## src/rtl/din_packer_if.sv

```systemverilog
// din_packer_if: field-input and packed-word-output handshakes of din_packer.
// The slave modport is the packer itself; the master modport is its environment,
// which supplies fields and consumes packed words.
interface din_packer_if #(
  parameter int FIELD_W = 3
);
  logic                 in_valid;
  logic                 in_ready;
  logic [FIELD_W-1:0]   in_data;
  logic                 out_valid;
  logic                 out_ready;
  logic [4*FIELD_W-1:0] out_word;

  modport master (
    output in_valid, in_data, out_ready,
    input  in_ready, out_valid, out_word
  );

  modport slave (
    input  in_valid, in_data, out_ready,
    output in_ready, out_valid, out_word
  );
endinterface

```

## src/rtl/din_packer.sv

```systemverilog
// din_packer: collects four FIELD_W-bit fields (sel, in1, in2, in3), one per
// accepted handshake, into the word {sel, in1, in2, in3} for the select mux.
// The word sits in a registered output stage behind valid/ready while the
// next word is being collected; only the completing field can stall.
// Optional build macro DIN_PACKER_STATS_EN adds word_count and stall_count.
module din_packer #(
  parameter int FIELD_W = 3
) (
  input  logic         clk,
  input  logic         rst_n,
  input  logic         flush,
  din_packer_if.slave  bus
`ifdef DIN_PACKER_STATS_EN
  ,
  output logic [15:0]  word_count,
  output logic [15:0]  stall_count
`else
  // statistics ports are absent in this build
`endif
);

  localparam int WORD_W = 4 * FIELD_W;

  // Field position within the word being collected.
  typedef enum logic [1:0] {
    CNT0 = 2'd0,
    CNT1 = 2'd1,
    CNT2 = 2'd2,
    CNT3 = 2'd3
  } cnt_t;

  cnt_t              cnt_reg;
  cnt_t              cnt_next;
  logic [WORD_W-1:0] out_word_reg;
  logic              out_valid_reg;
  logic              in_ready;
  logic              accept;
  logic              complete;
  logic              consume;

  // Only the completing field has to wait for the output register to free up;
  // a consume on the same edge frees it, so there is no bubble.
  assign consume  = out_valid_reg && bus.out_ready;
  assign in_ready = rst_n && !flush &&
                    !((cnt_reg == CNT3) && out_valid_reg && !bus.out_ready);
  assign accept   = bus.in_valid && in_ready;
  assign complete = accept && (cnt_reg == CNT3);

  // Field counter register.
  always_ff @(posedge clk or negedge rst_n) begin
    if (!rst_n) begin
      cnt_reg <= CNT0;
    end else begin
      cnt_reg <= cnt_next;
    end
  end

  // Next field position: advance on accept, restart on flush or completion.
  always_comb begin
    cnt_next = cnt_reg;
    if (flush) begin
      cnt_next = CNT0;
    end else if (accept) begin
      unique case (cnt_reg)
        CNT0:    cnt_next = CNT1;
        CNT1:    cnt_next = CNT2;
        CNT2:    cnt_next = CNT3;
        default: cnt_next = CNT0;
      endcase
    end
  end

  // Staging slots for sel, in1, in2; the last field goes straight to out_word.
  for (genvar gi = 0; gi < 3; gi++) begin : g_stg
    logic [FIELD_W-1:0] slot_reg;

    // Capture the field whose position matches this slot.
    always_ff @(posedge clk or negedge rst_n) begin
      if (!rst_n) begin
        slot_reg <= '0;
      end else if (accept && (cnt_reg == cnt_t'(2'(gi)))) begin
        slot_reg <= bus.in_data;
      end
    end
  end

  // Output register: load on the completing field, drop valid on a consume
  // unless a new word replaces the old one on the same edge.
  always_ff @(posedge clk or negedge rst_n) begin
    if (!rst_n) begin
      out_word_reg  <= '0;
      out_valid_reg <= 1'b0;
    end else if (complete) begin
      out_word_reg  <= {g_stg[0].slot_reg, g_stg[1].slot_reg,
                        g_stg[2].slot_reg, bus.in_data};
      out_valid_reg <= 1'b1;
    end else if (consume) begin
      out_valid_reg <= 1'b0;
    end
  end

  assign bus.in_ready  = in_ready;
  assign bus.out_valid = out_valid_reg;
  assign bus.out_word  = out_word_reg;

`ifdef DIN_PACKER_STATS_EN
  logic [15:0] word_count_reg;
  logic [15:0] stall_count_reg;

  // Free-running wrap-around counters of consumed words and refused field offers.
  always_ff @(posedge clk or negedge rst_n) begin
    if (!rst_n) begin
      word_count_reg  <= '0;
      stall_count_reg <= '0;
    end else begin
      if (consume) begin
        word_count_reg <= word_count_reg + 16'd1;
      end
      if (bus.in_valid && !in_ready) begin
        stall_count_reg <= stall_count_reg + 16'd1;
      end
    end
  end

  assign word_count  = word_count_reg;
  assign stall_count = stall_count_reg;
`else
  // no statistics counters in this build
`endif

endmodule
```

## src/flat_wrapper.sv

```systemverilog
// flat-port wrapper written by rule: the top's interface ports become plain ports
module din_packer_flat 
#(
  parameter int FIELD_W = 3
)
  (clk, rst_n, flush, bus_in_valid, bus_in_data, bus_out_ready, bus_in_ready, bus_out_valid, bus_out_word);
  din_packer_if #(.FIELD_W(FIELD_W)) bus_i ();
  input  logic clk;
  input  logic rst_n;
  input  logic flush;
  input wire logic [$bits(bus_i.in_valid)-1:0] bus_in_valid;
  input wire logic [$bits(bus_i.in_data)-1:0] bus_in_data;
  input wire logic [$bits(bus_i.out_ready)-1:0] bus_out_ready;
  output wire logic [$bits(bus_i.in_ready)-1:0] bus_in_ready;
  output wire logic [$bits(bus_i.out_valid)-1:0] bus_out_valid;
  output wire logic [$bits(bus_i.out_word)-1:0] bus_out_word;
  assign bus_i.in_valid = bus_in_valid;
  assign bus_i.in_data = bus_in_data;
  assign bus_i.out_ready = bus_out_ready;
  assign bus_in_ready = bus_i.in_ready;
  assign bus_out_valid = bus_i.out_valid;
  assign bus_out_word = bus_i.out_word;
  din_packer #(.FIELD_W(FIELD_W)) u_core (.clk(clk), .rst_n(rst_n), .flush(flush), .bus(bus_i));
endmodule
```

## config.mk

```make
export PLATFORM = asap7
export DESIGN_NAME = din_packer_flat
export DESIGN_NICKNAME = d
export VERILOG_FILES = /design/src/rtl/din_packer_if.sv /design/src/rtl/din_packer.sv /design/src/flat_wrapper.sv
export SDC_FILE = /design/constraint.sdc
export NUM_CORES = 1
export LEC_CHECK = 0
export ABC_AREA = 1
export BUFFER_PORTS_ARGS = -buffer_cell BUFx4_ASAP7_75t_R
export CAP_MARGIN = 20
export CORE_MARGIN = 1.5
export CORE_UTILIZATION = 25
export CORNER = BC
export CTS_BUF_LIST = BUFx8_ASAP7_75t_R
export CTS_CLUSTER_SIZE = 16
export DETAILED_ROUTE_END_ITERATION = 10
export PLACE_DENSITY_LB_ADDON = 0.15
export REMOVE_ABC_BUFFERS = 1
export SLEW_MARGIN = 10
export SYNTH_ARGS = -nofsm -noshare
export SYNTH_HDL_FRONTEND = slang
export SYNTH_SLANG_ARGS = --single-unit
```

## constraint.sdc

```tcl
# times in ps, capacitances in fF
create_clock -name clk -period 210 [get_ports clk]
set_input_delay 0 -clock clk [delete_from_list [all_inputs] [get_ports clk]]
set_output_delay 0 -clock clk [all_outputs]
set_load 1 [all_outputs]
```

==> flow_summary.rst, run 1 <==
.. list-table::
   :header-rows: 1

   * - Metric
     - Value
   * - Total count of hold-check failures in the final report
     - 0
   * - End of the critical path
     - u_core.bus.out_word[5]$_DFFE_PN0P_
   * - Worst-case vdd ir drop
     - 4.741 mV
   * - Arrival time of data at the critical path endpoint
     - 208 ps
   * - Routed WL per cell
     - 1.335 um
   * - Number of hold-repair buffers added at the cts stage
     - 9
   * - Cts bufs inserted
     - 3
   * - Vertical die dimension
     - 11.68 um
   * - Total number of yosys warnings
     - 1
   * - Slew at the pin with the worst max-slew slack
     - 78.98 ps
   * - M3 global-route usage
     - 6.193%
   * - Placeable core region
     - 72.32 sq um
   * - Final sum of negative setup slack
     - 0 ps
   * - M2 track demand over resource in global routing
     - 6.674%
   * - CP Max Fanout
     - 8
   * - Max-slew violations
     - 0
   * - Busiest layer in global routing
     - M2
   * - Final worst slack
     - 22.58 ps
   * - Worst setup slack for register-to-register paths
     - 23 ps
   * - Pre-CTS WS
     - 24.51 ps
   * - Endpoint of the lowest-slack register-to-register path
     - u_core.bus.out_word[5]$_DFFE_PN0P_
   * - Level count of the clock H-tree
     - 1
   * - Via density per instance
     - 4.665
   * - Critical Setup Path Class
     - flip-flop to flip-flop
   * - Max reg flops
     - 12
   * - Die area
     - 136.4 sq um
   * - Maximum clock insertion buffer count
     - 2
   * - Boundary Pins
     - 22
   * - Fraction of layout instances using a drive strength above 1
     - 22.95%
   * - Global route total overflow
     - 0
   * - Startpoint class of the critical path
     - flip-flop
   * - Min cycle time layout
     - 187.4 ps
   * - Row count
     - 31
   * - R2R depth
     - 7
   * - Global-route wire length before repair
     - 545 um
   * - Die width
     - 11.68 um
   * - Vias after detailed routing
     - 1143
   * - DR DRC count
     - 0
   * - Average cell area after synthesis
     - 0.1471 sq um
   * - Remaining antenna violation count after routing
     - 0
   * - Top cells by area in the synthesized netlist
     - DFFASRHQNx1_ASAP7_75t_R, OAI21x1_ASAP7_75t_R, NAND2x1_ASAP7_75t_R
   * - Fin cells
     - 245
   * - Sort of element at the end of the critical path
     - flip-flop
   * - RD Place Congestion
     - 0.5068
   * - CP required
     - 231 ps
   * - Clock latency of the later-clocked register in the worst-skew pair
     - 35 ps
   * - Kind of path behind the tightest hold check
     - input pin to flip-flop
   * - Syn Std Cell Area
     - 18.82 sq um
   * - Setup Skew
     - 2.084 ps
   * - Max-cap violation count
     - 0
   * - Total detailed-routing wirelength
     - 327 um
   * - Timing startpoint of the critical path
     - u_core.cnt_reg[1]$_DFFE_PN0P_
   * - Setup violation total in the final timing report
     - 0
   * - M4 track utilization from global routing
     - 1.646%
   * - Sequential-to-total area share from yosys stat
     - 48.33%
   * - Maximum clock rate
     - 5336 MHz
   * - Biggest area consumer among synthesized cells
     - DFFASRHQNx1_ASAP7_75t_R
   * - Count of state elements after synthesis
     - 24
   * - Largest net degree at the start of global routing
     - 25
   * - Share of the clock period used by the worst path
     - 89.25%
   * - Initial core utilization
     - 26.03%
   * - Diode count
     - 0
   * - Initial DRC Count
     - 19
   * - Post-DP HPWL
     - 251.2 um
   * - CTS root buffer
     - BUFx8_ASAP7_75t_R
   * - Number of nets in the finished design
     - 193
   * - Worst slew margin relative to its limit
     - 75.32%
   * - Post-CTS setup-driven buffer insertion count
     - 0
   * - Placed instance count
     - 233
   * - Unrepaired setup endpoints after global routing
     - false
   * - Via count of the first global-routing pass
     - 1155
   * - Initial DRT Pass Iterations
     - 2
   * - Relative area change from synthesis to final layout
     - 30.75%
   * - Synthesized instance count
     - 128
   * - Reg-to-Reg Start
     - u_core.cnt_reg[1]$_DFFE_PN0P_
   * - Sinks on Clock Net
     - 24
   * - Final-layout fill cell count
     - 340
   * - Distinct cell type count after synthesis
     - 17
   * - Buffers on Ports
     - 21
   * - Area fraction of the dominant cell type after synthesis
     - 48.33%
   * - Run status
     - completed
   * - Power density of the placed cells
     - 14630 mW/mm^2
   * - CTS tree
     - done
   * - Global routing usage summed across all routing layers
     - 3.122%
   * - Reported leakage power
     - 12.40 nW
   * - Post_cts resized
     - 0
   * - Register clock-pin slew on the reported worst setup and hold paths
     - 14 ps
==> report_power, final <==
part           switching [W]  internal [W]
combinational      0.0000441     0.0000302
sequential        0.00000739      0.000161
clock              0.0000525     0.0000651
total               0.000104      0.000256
==> cells by family (layout without fill, tap and decap cells) <==
kind of cell / count (synthesis) / in the layout / share of synthesized area (%)
buffers and inverters: 30 / 62 / 9.063
other: 1 / 24 / 0.2324
AND/OR/NAND/NOR: 51 / 51 / 28.81
AO/OA/AOI/OAI: 22 / 22 / 13.56
flip-flops: 24 / 24 / 48.33
==> metrics by stage <==
| stage | util [%] | instance area [sq um] | hold WS (ps) | total power [W] |
|---|---|---|---|---|
| 3_3_place_gp | 32.40 | 23.43 | 10.02 | 0.0002426 |
| 2_1_floorplan | - | 19.30 | -16.90 | 0.0002197 |
| 5_1_grt | 34.03 | 24.61 | 0.7581 | 0.0003728 |
| 6_report | 34.03 | 24.61 | 0.2503 | 0.0003600 |
| 4_1_cts | 34.03 | 24.61 | 0.2999 | 0.0003636 |
| 3_5_place_dp | 32.40 | 23.43 | 9.561 | 0.0002429 |
==> final cells by class <==
type	count	area [sq um]	share of cell area, %
multi-input cells	73	7.975	32.41
tie cells	24	1.050	4.265
well taps	62	1.808	7.346
flip-flops and latches	24	9.098	36.97
inverters	27	1.181	4.799
repair buffers	32	2.974	12.09
clock buffers	3	0.5249	2.133
==> routing by layer <==
layer | up-vias | wire (um) | share of wire (%)
M2 | 622 | 137 | 42
M4 | 10 | 26 | 8.0
M7 | - | 0 | 0
M5 | 0 | 8 | 2.4
M1 | 472 | - | -
M3 | 39 | 154 | 47
M6 | 0 | 0 | 0
==> cell usage in the layout (no fill, tap or decap) <==
cell type / netlist / layout
INVx1_ASAP7_75t_R: 27 / 27
DFFASRHQNx1_ASAP7_75t_R: 24 / 24
TIEHIx1_ASAP7_75t_R: 1 / 24
BUFx4_ASAP7_75t_R: 0 / 21
NAND2x1_ASAP7_75t_R: 18 / 18
NOR2x1_ASAP7_75t_R: 16 / 16
OAI21x1_ASAP7_75t_R: 14 / 14
BUFx2_ASAP7_75t_R: 0 / 9
NOR3x1_ASAP7_75t_R: 8 / 8
AOI21x1_ASAP7_75t_R: 7 / 7
BUFx8_ASAP7_75t_R: 0 / 3
NOR2x2_ASAP7_75t_R: 2 / 2
NAND2x2_ASAP7_75t_R: 2 / 2
AND2x2_ASAP7_75t_R: 2 / 2
NAND3x1_ASAP7_75t_R: 2 / 2
BUFx3_ASAP7_75t_R: 0 / 2
OA21x2_ASAP7_75t_R: 1 / 1
AND3x1_ASAP7_75t_R: 1 / 1
==> critical path: stages (launching register included) <==
cell and delay [ps]:
DFFASRHQNx1_ASAP7_75t_R 50, NOR2x2_ASAP7_75t_R 13, INVx1_ASAP7_75t_R 15, OAI21x1_ASAP7_75t_R 20
NOR2x1_ASAP7_75t_R 16, NAND2x1_ASAP7_75t_R 35, NAND2x1_ASAP7_75t_R 14, OAI21x1_ASAP7_75t_R 8
==> worst min-delay path by stage <==
stage / startpoint / end / slack (ps) / cells after the start
3_5_place_dp: rst_n / u_core.bus.out_word[7]$_DFFE_PN0P_ / 10 / 1
3_3_place_gp: rst_n / u_core.bus.out_word[7]$_DFFE_PN0P_ / 10 / 1
6_report: bus_in_data[1] / u_core.g_stg[1].slot_reg[1]$_DFFE_PN0P_ / 0.3 / 4
5_1_grt: bus_in_data[1] / u_core.g_stg[2].slot_reg[1]$_DFFE_PN0P_ / 0.8 / 3
4_1_cts: bus_in_data[1] / u_core.g_stg[2].slot_reg[1]$_DFFE_PN0P_ / 0.3 / 3
2_1_floorplan: rst_n / u_core.bus.out_valid$_DFFE_PN0P_ / -17 / 0
==> synth_stat cells <==
library cell,n
INVx1_ASAP7_75t_R,27
BUFx6f_ASAP7_75t_R,1
NOR3x1_ASAP7_75t_R,8
NOR2x2_ASAP7_75t_R,2
NOR2x1_ASAP7_75t_R,16
BUFx12f_ASAP7_75t_R,1
TIEHIx1_ASAP7_75t_R,1
DFFASRHQNx1_ASAP7_75t_R,24
AND2x2_ASAP7_75t_R,2
OA21x2_ASAP7_75t_R,1
BUFx4f_ASAP7_75t_R,1
OAI21x1_ASAP7_75t_R,14
NAND2x1_ASAP7_75t_R,18
AND3x1_ASAP7_75t_R,1
NAND3x1_ASAP7_75t_R,2
AOI21x1_ASAP7_75t_R,7
NAND2x2_ASAP7_75t_R,2
No activity file was read; power rests on OpenSTA's default activity.
==> run 2, diff against run 1 <==
CORE_MARGIN = 1   (was 1.5)
REMOVE_ABC_BUFFERS = unset   (was 1)
==> run 2 against run 1 <==
Net effect: global-route usage up 0.72 points; worst setup slack better by 2.5 ps; combinational power up 3%; clock-buffer cell count unchanged; critical endpoint is now u_core.bus.out_word[3]$_DFFE_PN0P_; die area down 16%; wire length down 2.4%; utilization up 0.52 points; first-iteration DRC count up 37%; via count up 3.1%; largest cell class unchanged; total power up 2.7%; highest routed layer unchanged; critical path type unchanged; clock skew up 0.22 ps; critical path depth unchanged.
==> flow_summary.rst, run 2 (synthesized netlist as in run 1, its figures left out) <==
.. list-table::
   :header-rows: 1

   * - Metric
     - Value
   * - Run status
     - completed (unchanged)
   * - CP Max Fanout
     - 8 (unchanged)
   * - Int Power
     - 0.0002596 W (was 0.0002560 W)
   * - Slew at the pin with the worst max-slew slack
     - 77.06 ps (was 78.98 ps)
   * - Via density per instance
     - 4.712 (was 4.665)
   * - Vias after detailed routing
     - 1178 (was 1143)
   * - Global-route wire length before repair
     - 539 um (was 545 um)
   * - Most common cell after layout, fill and taps aside
     - INVx1_ASAP7_75t_R (unchanged)
   * - Timing startpoint of the critical path
     - u_core.cnt_reg[0]$_DFFE_PN0P_ (was u_core.cnt_reg[1]$_DFFE_PN0P_)
   * - M4 track utilization from global routing
     - 1.659% (was 1.646%)
   * - Reg-to-Reg Start
     - u_core.cnt_reg[0]$_DFFE_PN0P_ (was u_core.cnt_reg[1]$_DFFE_PN0P_)
   * - Min cycle time layout
     - 184.9 ps (was 187.4 ps)
   * - Cts bufs inserted
     - 3 (unchanged)
   * - Register clock-pin slew on the reported worst setup and hold paths
     - 14 ps (about the same)
   * - Maximum clock rate
     - 5408 MHz (was 5336 MHz)
   * - CP required
     - 232 ps (was 231 ps)
   * - CTS tree
     - done (unchanged)
   * - Commonest non-fill, non-tap cells in the layout
     - INVx1_ASAP7_75t_R, DFFASRHQNx1_ASAP7_75t_R, TIEHIx1_ASAP7_75t_R, BUFx4_ASAP7_75t_R, NAND2x1_ASAP7_75t_R (unchanged)
   * - Remaining antenna violation count after routing
     - 0 (unchanged)
   * - Worst slew margin relative to its limit
     - 75.92% (was 75.32%)
   * - Sort of element at the end of the critical path
     - flip-flop (unchanged)
   * - Net Sw Power
     - 0.0001102 W (was 0.0001040 W)
   * - Initial DRC Count
     - 26 (was 19)
   * - Launch instance of the worst min-delay path
     - bus_in_data[2] (was bus_in_data[1])
   * - Diode count
     - 0 (unchanged)
   * - M3 global-route usage
     - 6.744% (was 6.193%)
   * - Initial DRT Pass Iterations
     - 2 (unchanged)
   * - CTS root buffer
     - BUFx8_ASAP7_75t_R (unchanged)
   * - Final-layout fill cell count
     - 367 (was 340)
   * - Cell type of the slowest stage on the worst timing path
     - DFFASRHQNx1_ASAP7_75t_R (unchanged)
   * - Arrival time of data at the critical path endpoint
     - 207 ps (was 208 ps)
   * - Total count of hold-check failures in the final report
     - 0 (unchanged)
   * - Switching share of power
     - 29.81% (was 28.89%)
   * - Initial core utilization
     - 26.03% (unchanged)
   * - Critical Setup Path Class
     - flip-flop to flip-flop (unchanged)
   * - Worst-case vdd ir drop
     - 3.806 mV (was 4.741 mV)
   * - Setup Skew
     - 2.299 ps (was 2.084 ps)
   * - M2 track demand over resource in global routing
     - 9.037% (was 6.674%)
   * - Boundary Pins
     - 22 (unchanged)
   * - Global routing usage summed across all routing layers
     - 3.845% (was 3.122%)
   * - Via count of the first global-routing pass
     - 1162 (was 1155)
   * - Power, Total
     - 0.0003698 W (was 0.0003600 W)
   * - Power density of the placed cells
     - 14800 mW/mm^2 (was 14630 mW/mm^2)
   * - Die area
     - 114.0 sq um (was 136.4 sq um)
   * - Crit path largest cell delay
     - 50 ps (about the same)
   * - Fraction of layout instances using a drive strength above 1
     - 25.00% (was 22.95%)
   * - Post-DP HPWL
     - 257.9 um (was 251.2 um)
   * - Busiest layer in global routing
     - M2 (unchanged)
   * - Sinks on Clock Net
     - 24 (unchanged)
   * - Power share of the clock group
     - 34.0% (was 32.7%)
   * - Row count
     - 31 (unchanged)
   * - CP cell instances
     - NOR2x2, INVx1, OAI21x1, NOR2x1, NAND2x1, NAND2x1, OAI21x1 (unchanged)
   * - Area used by sequential logic in the layout
     - 9.098 sq um (unchanged)
   * - Worst hold margin
     - 0.2780 ps (was 0.2503 ps)
   * - Share of the clock period used by the worst path
     - 88.05% (was 89.25%)
   * - Multi-input gate area in the final layout
     - 7.975 sq um (unchanged)
   * - Level count of the clock H-tree
     - 1 (unchanged)
   * - Vertical die dimension
     - 10.68 um (was 11.68 um)
   * - Final sum of negative setup slack
     - 0 ps (unchanged)
   * - Global route total overflow
     - 0 (unchanged)
   * - Part of the total power dissipated in sequential elements
     - 45.4% (was 46.7%)
   * - Kind of path behind the tightest hold check
     - input pin to flip-flop (unchanged)
   * - Relative area change from synthesis to final layout
     - 32.76% (was 30.75%)
   * - Startpoint class of the critical path
     - flip-flop (unchanged)
   * - Placeable core region
     - 72.32 sq um (unchanged)
   * - Max reg flops
     - 12 (unchanged)
   * - Buffers on Ports
     - 21 (unchanged)
   * - Total detailed-routing wirelength
     - 319 um (was 327 um)
   * - Post-CTS setup-driven buffer insertion count
     - 0 (unchanged)
   * - Setup violation total in the final timing report
     - 0 (unchanged)
   * - RD Place Congestion
     - 0.5021 (was 0.5068)
   * - Unrepaired setup endpoints after global routing
     - false (unchanged)
   * - Fraction of power consumed by combinational cells
     - 20.6% (about the same)
   * - Max-slew violations
     - 0 (unchanged)
   * - Number of nets in the finished design
     - 197 (was 193)
   * - Routed WL per cell
     - 1.276 um (was 1.335 um)
   * - Clock latency of the later-clocked register in the worst-skew pair
     - 36 ps (was 35 ps)
   * - Reported leakage power
     - 12.64 nW (was 12.40 nW)
   * - Largest net degree at the start of global routing
     - 24 (was 25)
   * - Post_cts resized
     - 0 (unchanged)
   * - Die width
     - 10.68 um (was 11.68 um)
   * - Maximum clock insertion buffer count
     - 2 (unchanged)
   * - DR DRC count
     - 0 (unchanged)
   * - Max-cap violation count
     - 0 (unchanged)
-- run 2: layer usage --
| layer | vias up | part of all wire (%) | wire [um] |
|---|---|---|---|
| M6 | 0 | 0 | 0 |
| M3 | 36 | 43 | 137 |
| M4 | 13 | 6.6 | 21 |
| M1 | 481 | - | - |
| M7 | - | 0 | 0 |
| M5 | 0 | 4.1 | 13 |
| M2 | 648 | 46 | 147 |
-- run 2: worst paths after layout --
path                                                 endpoint  slack (ps)  cells after the start
max                        u_core.bus.out_word[3]$_DFFE_PN0P_          25                      7
min                        u_core.bus.out_word[2]$_DFFE_PN0P_         0.3                      4
max reg2reg                u_core.bus.out_word[3]$_DFFE_PN0P_          25                      7
min reg2reg                u_core.bus.out_word[6]$_DFFE_PN0P_          38                      1
max in group asynchronous       u_core.cnt_reg[0]$_DFFE_PN0P_         173                      5
min in group asynchronous    u_core.bus.out_valid$_DFFE_PN0P_           9                      5
-- run 2: cell type report --
cell class	count	area share (%)
sequential	24	36.41
multi-input combinational	73	31.91
timing repair buffer	36	13.13
tap	62	7.235
inverter	27	4.726
tie	24	4.201
clock buffer	3	2.100
clock inverter	1	0.2917
-- run 2: metrics by stage --
step / setup slack (ps) / cells / area [sq um] / util (%)
6_report: 25.09 / 250 / 24.99 / 34.56
5_1_grt: 16.01 / 250 / 24.99 / 34.56
3_3_place_gp: 29.16 / 234 / 23.52 / 32.52
4_1_cts: 22.59 / 250 / 24.99 / 34.56
3_5_place_dp: 24.54 / 234 / 23.52 / 32.52
2_1_floorplan: 26.08 / 151 / 19.83 / -
-- run 2: power groups by stage --
stage	clock, W	sequential, W	combinational (W)
after detailed placement	0	0.000171	0.0000725
after CTS	0.000129	0.000168	0.0000775
after floorplan	0	0.000170	0.0000505
after global routing	0.000134	0.000169	0.0000816
final	0.000126	0.000168	0.0000762
after global placement	0	0.000171	0.0000719
-- run 2: worst max-delay path, delay by kind of cell, from the launching register on --
kind	cells	cell delay, ps
simple gates	4	77
flops	1	50
compound gates	2	28
buf+inv	1	15
-- run 2: what timing repair did --
item                       CTS  global route
hold buffers                12             0
hold endpoints to repair    39             0
setup endpoints to repair    0             0
==> run 3, diff against run 2 <==
CELL_PAD_IN_SITES_DETAIL_PLACEMENT = 1   (was unset)
CELL_PAD_IN_SITES_GLOBAL_PLACEMENT = 1   (was unset)
==> run 3 against run 2 <==
Net effect: the run now ends with negative hold slack unresolved; worst setup slack worse by 3.4 ps; die area stayed put; register-to-register slack worse by 3 ps; hold slack worse by 0.32 ps; flip-flop and latch count stayed put; wire length is 6.9% higher; fmax is 1.8% lower; via count stayed put; combinational power is 1% lower; global-route usage is 0.17 points higher; critical path type unchanged; critical endpoint unchanged.
==> flow_summary.rst, run 3 (synthesized netlist as in run 1, its figures left out) <==
.. list-table::
   :header-rows: 1

   * - Metric
     - Value
   * - Slew at the pin with the worst max-slew slack
     - 76.79 ps (was 77.06 ps)
   * - Startpoint class of the critical path
     - flip-flop (unchanged)
   * - Worst hold margin
     - -0.04515 ps (was 0.2780 ps)
   * - Global routing usage summed across all routing layers
     - 4.016% (was 3.845%)
   * - Worst-case vdd ir drop
     - 4.653 mV (was 3.806 mV)
   * - Min cycle time layout
     - 188.3 ps (was 184.9 ps)
   * - Boundary Pins
     - 22 (unchanged)
   * - Maximum clock rate
     - 5310 MHz (was 5408 MHz)
   * - Post-DP HPWL
     - 282.3 um (was 257.9 um)
   * - Total count of hold-check failures in the final report
     - 1 (was 0)
   * - Final-layout fill cell count
     - 425 (was 367)
   * - CTS tree
     - done (unchanged)
   * - Initial DRT Pass Iterations
     - 2 (unchanged)
   * - Vias after detailed routing
     - 1178 (unchanged)
   * - Total detailed-routing wirelength
     - 341 um (was 319 um)
   * - Sinks on Clock Net
     - 24 (unchanged)
   * - Switching share of power
     - 27.87% (was 29.81%)
   * - Post-CTS setup-driven buffer insertion count
     - 0 (unchanged)
   * - Relative area change from synthesis to final layout
     - 31.37% (was 32.76%)
   * - Failing checks
     - negative hold slack
   * - Kind of cell adding the most delay to the critical path
     - simple AND/OR/NAND/NOR gates (unchanged)
   * - Max-slew violations
     - 0 (unchanged)
   * - Register clock-pin slew on the reported worst setup and hold paths
     - 14 ps (about the same)
   * - Area used by sequential logic in the layout
     - 9.098 sq um (unchanged)
   * - CP cell instances
     - NOR2x2, INVx1, OAI21x1, NOR2x1, NAND2x1, NAND2x1, OAI21x1 (unchanged)
   * - Number of nets in the finished design
     - 192 (was 197)
   * - Global-route wire length before repair
     - 567 um (was 539 um)
   * - Share of the clock period used by the worst path
     - 89.68% (was 88.05%)
   * - Net Sw Power
     - 0.0001070 W (was 0.0001102 W)
   * - Sort of element at the end of the critical path
     - flip-flop (unchanged)
   * - Vertical die dimension
     - 10.68 um (unchanged)
   * - Largest net degree at the start of global routing
     - 25 (was 24)
   * - Clock latency of the later-clocked register in the worst-skew pair
     - 35 ps (was 36 ps)
   * - Multi-input gate area in the final layout
     - 7.975 sq um (unchanged)
   * - Via count of the first global-routing pass
     - 1215 (was 1162)
   * - Setup violation total in the final timing report
     - 0 (unchanged)
   * - Cell type of the slowest stage on the worst timing path
     - DFFASRHQNx1_ASAP7_75t_R (unchanged)
   * - Row count
     - 31 (unchanged)
   * - Routed WL per cell
     - 1.392 um (was 1.276 um)
   * - Worst Path Buf+Inv
     - 1 (unchanged)
   * - Max reg flops
     - 12 (unchanged)
   * - CP required
     - 231 ps (was 232 ps)
   * - Int Power
     - 0.0002769 W (was 0.0002596 W)
   * - Max-cap violation count
     - 0 (unchanged)
   * - Fraction of power consumed by combinational cells
     - 19.6% (was 20.6%)
   * - CTS root buffer
     - BUFx8_ASAP7_75t_R (unchanged)
   * - Pre-CTS WS
     - 21.51 ps (was 24.54 ps)
   * - Power, Total
     - 0.0003839 W (was 0.0003698 W)
   * - Worst slew margin relative to its limit
     - 76.00% (was 75.92%)
   * - Most common cell after layout, fill and taps aside
     - INVx1_ASAP7_75t_R (unchanged)
   * - Placeable core region
     - 72.32 sq um (unchanged)
   * - Critical Setup Path Class
     - flip-flop to flip-flop (unchanged)
   * - Reported leakage power
     - 12.53 nW (was 12.64 nW)
   * - Power density of the placed cells
     - 15520 mW/mm^2 (was 14800 mW/mm^2)
   * - Final sum of negative setup slack
     - 0 ps (unchanged)
   * - Setup Skew
     - 1.763 ps (was 2.299 ps)
   * - RD Place Congestion
     - 0.4789 (was 0.5021)
   * - Commonest non-fill, non-tap cells in the layout
     - INVx1_ASAP7_75t_R, DFFASRHQNx1_ASAP7_75t_R, TIEHIx1_ASAP7_75t_R, BUFx4_ASAP7_75t_R, NAND2x1_ASAP7_75t_R (unchanged)
   * - Initial core utilization
     - 26.03% (unchanged)
   * - Remaining antenna violation count after routing
     - 0 (unchanged)
   * - Diode count
     - 0 (unchanged)
   * - Power share of the clock group
     - 36.7% (was 34.0%)
   * - CP Max Fanout
     - 8 (unchanged)
   * - Arrival time of data at the critical path endpoint
     - 209 ps (was 207 ps)
   * - Buffers on Ports
     - 21 (unchanged)
   * - Maximum clock insertion buffer count
     - 2 (unchanged)
   * - Die area
     - 114.0 sq um (unchanged)
   * - Kind of path behind the tightest hold check
     - input pin to async pin (was input pin to flip-flop)
   * - Final worst slack
     - 21.67 ps (was 25.09 ps)
   * - Cts bufs inserted
     - 3 (unchanged)
   * - Initial DRC Count
     - 6 (was 26)
   * - Global route total overflow
     - 0 (unchanged)
   * - DR DRC count
     - 0 (unchanged)
   * - Die width
     - 10.68 um (unchanged)
   * - Fraction of layout instances using a drive strength above 1
     - 22.95% (was 25.00%)
   * - Run status
     - complete, but fails checks (was completed)
   * - Unrepaired setup endpoints after global routing
     - false (unchanged)
   * - Part of the total power dissipated in sequential elements
     - 43.7% (was 45.4%)
   * - Crit path largest cell delay
     - 49 ps (was 50 ps)
   * - Via density per instance
     - 4.808 (was 4.712)
   * - Level count of the clock H-tree
     - 1 (unchanged)
[run 3: layer usage]
metal | up-vias | wire length, um | global-route usage [%]
M1 | 471 | - | -
M5 | 0 | 9 | 1.275
M7 | - | 0 | 0
M3 | 28 | 172 | 8.347
M6 | 0 | 0 | 0
M4 | 12 | 19 | 1.442
M2 | 667 | 140 | 8.443
[run 3: metrics by stage]
step	hold slack (ps)	util, %	std cells	instance area (sq um)
2_1_floorplan	-16.90	-	151	19.83
3_3_place_gp	26.08	32.52	234	23.52
3_5_place_dp	26.28	32.52	234	23.52
4_1_cts	0.4680	34.19	245	24.73
5_1_grt	1.012	34.19	245	24.73
6_report	-0.04515	34.19	245	24.73
[run 3: final timing paths]
check,start,endpoint,slack (ps),cells past startpoint
hold reg to reg,u_core.bus.out_word[11]$_DFFE_PN0P_,u_core.bus.out_word[11]$_DFFE_PN0P_,38,1
setup reg to reg,u_core.cnt_reg[0]$_DFFE_PN0P_,u_core.bus.out_word[3]$_DFFE_PN0P_,22,7
min in group clk,bus_in_data[0],u_core.bus.out_word[0]$_DFFE_PN0P_,0.3,4
hold / removal,rst_n,u_core.g_stg[2].slot_reg[0]$_DFFE_PN0P_,-0.05,3
setup / recovery,u_core.cnt_reg[0]$_DFFE_PN0P_,u_core.bus.out_word[3]$_DFFE_PN0P_,22,7
max in group asynchronous,rst_n,u_core.g_stg[1].slot_reg[0]$_DFFE_PN0P_,196,3
[run 3: power by group through the flow]
stage          clock, W  combinational [W]  sequential (W)
6_report       0.000141          0.0000751        0.000168
3_5_place_dp          0          0.0000734        0.000172
3_3_place_gp          0          0.0000725        0.000171
2_1_floorplan         0          0.0000505        0.000170
5_1_grt        0.000148          0.0000805        0.000169
4_1_cts        0.000143          0.0000764        0.000168
[run 3: final cells by class]
cell class              instances  share of cell area, %
clock buffers                   4                  2.830
inverters                      27                  4.776
multi-input cells              73                  32.25
flip-flops and latches         24                  36.79
well taps                      62                  7.311
tie cells                      24                  4.245
repair buffers                 31                  11.79
[run 3: tightest hold or removal path: cells and delay by family]
kind,cells,cell delay [ps]
buffers and inverters,3,57
[run 3: what timing repair did]
action	CTS	global route
hold endpoints to repair	39	0
hold buffers	7	0
resized for setup	0	0
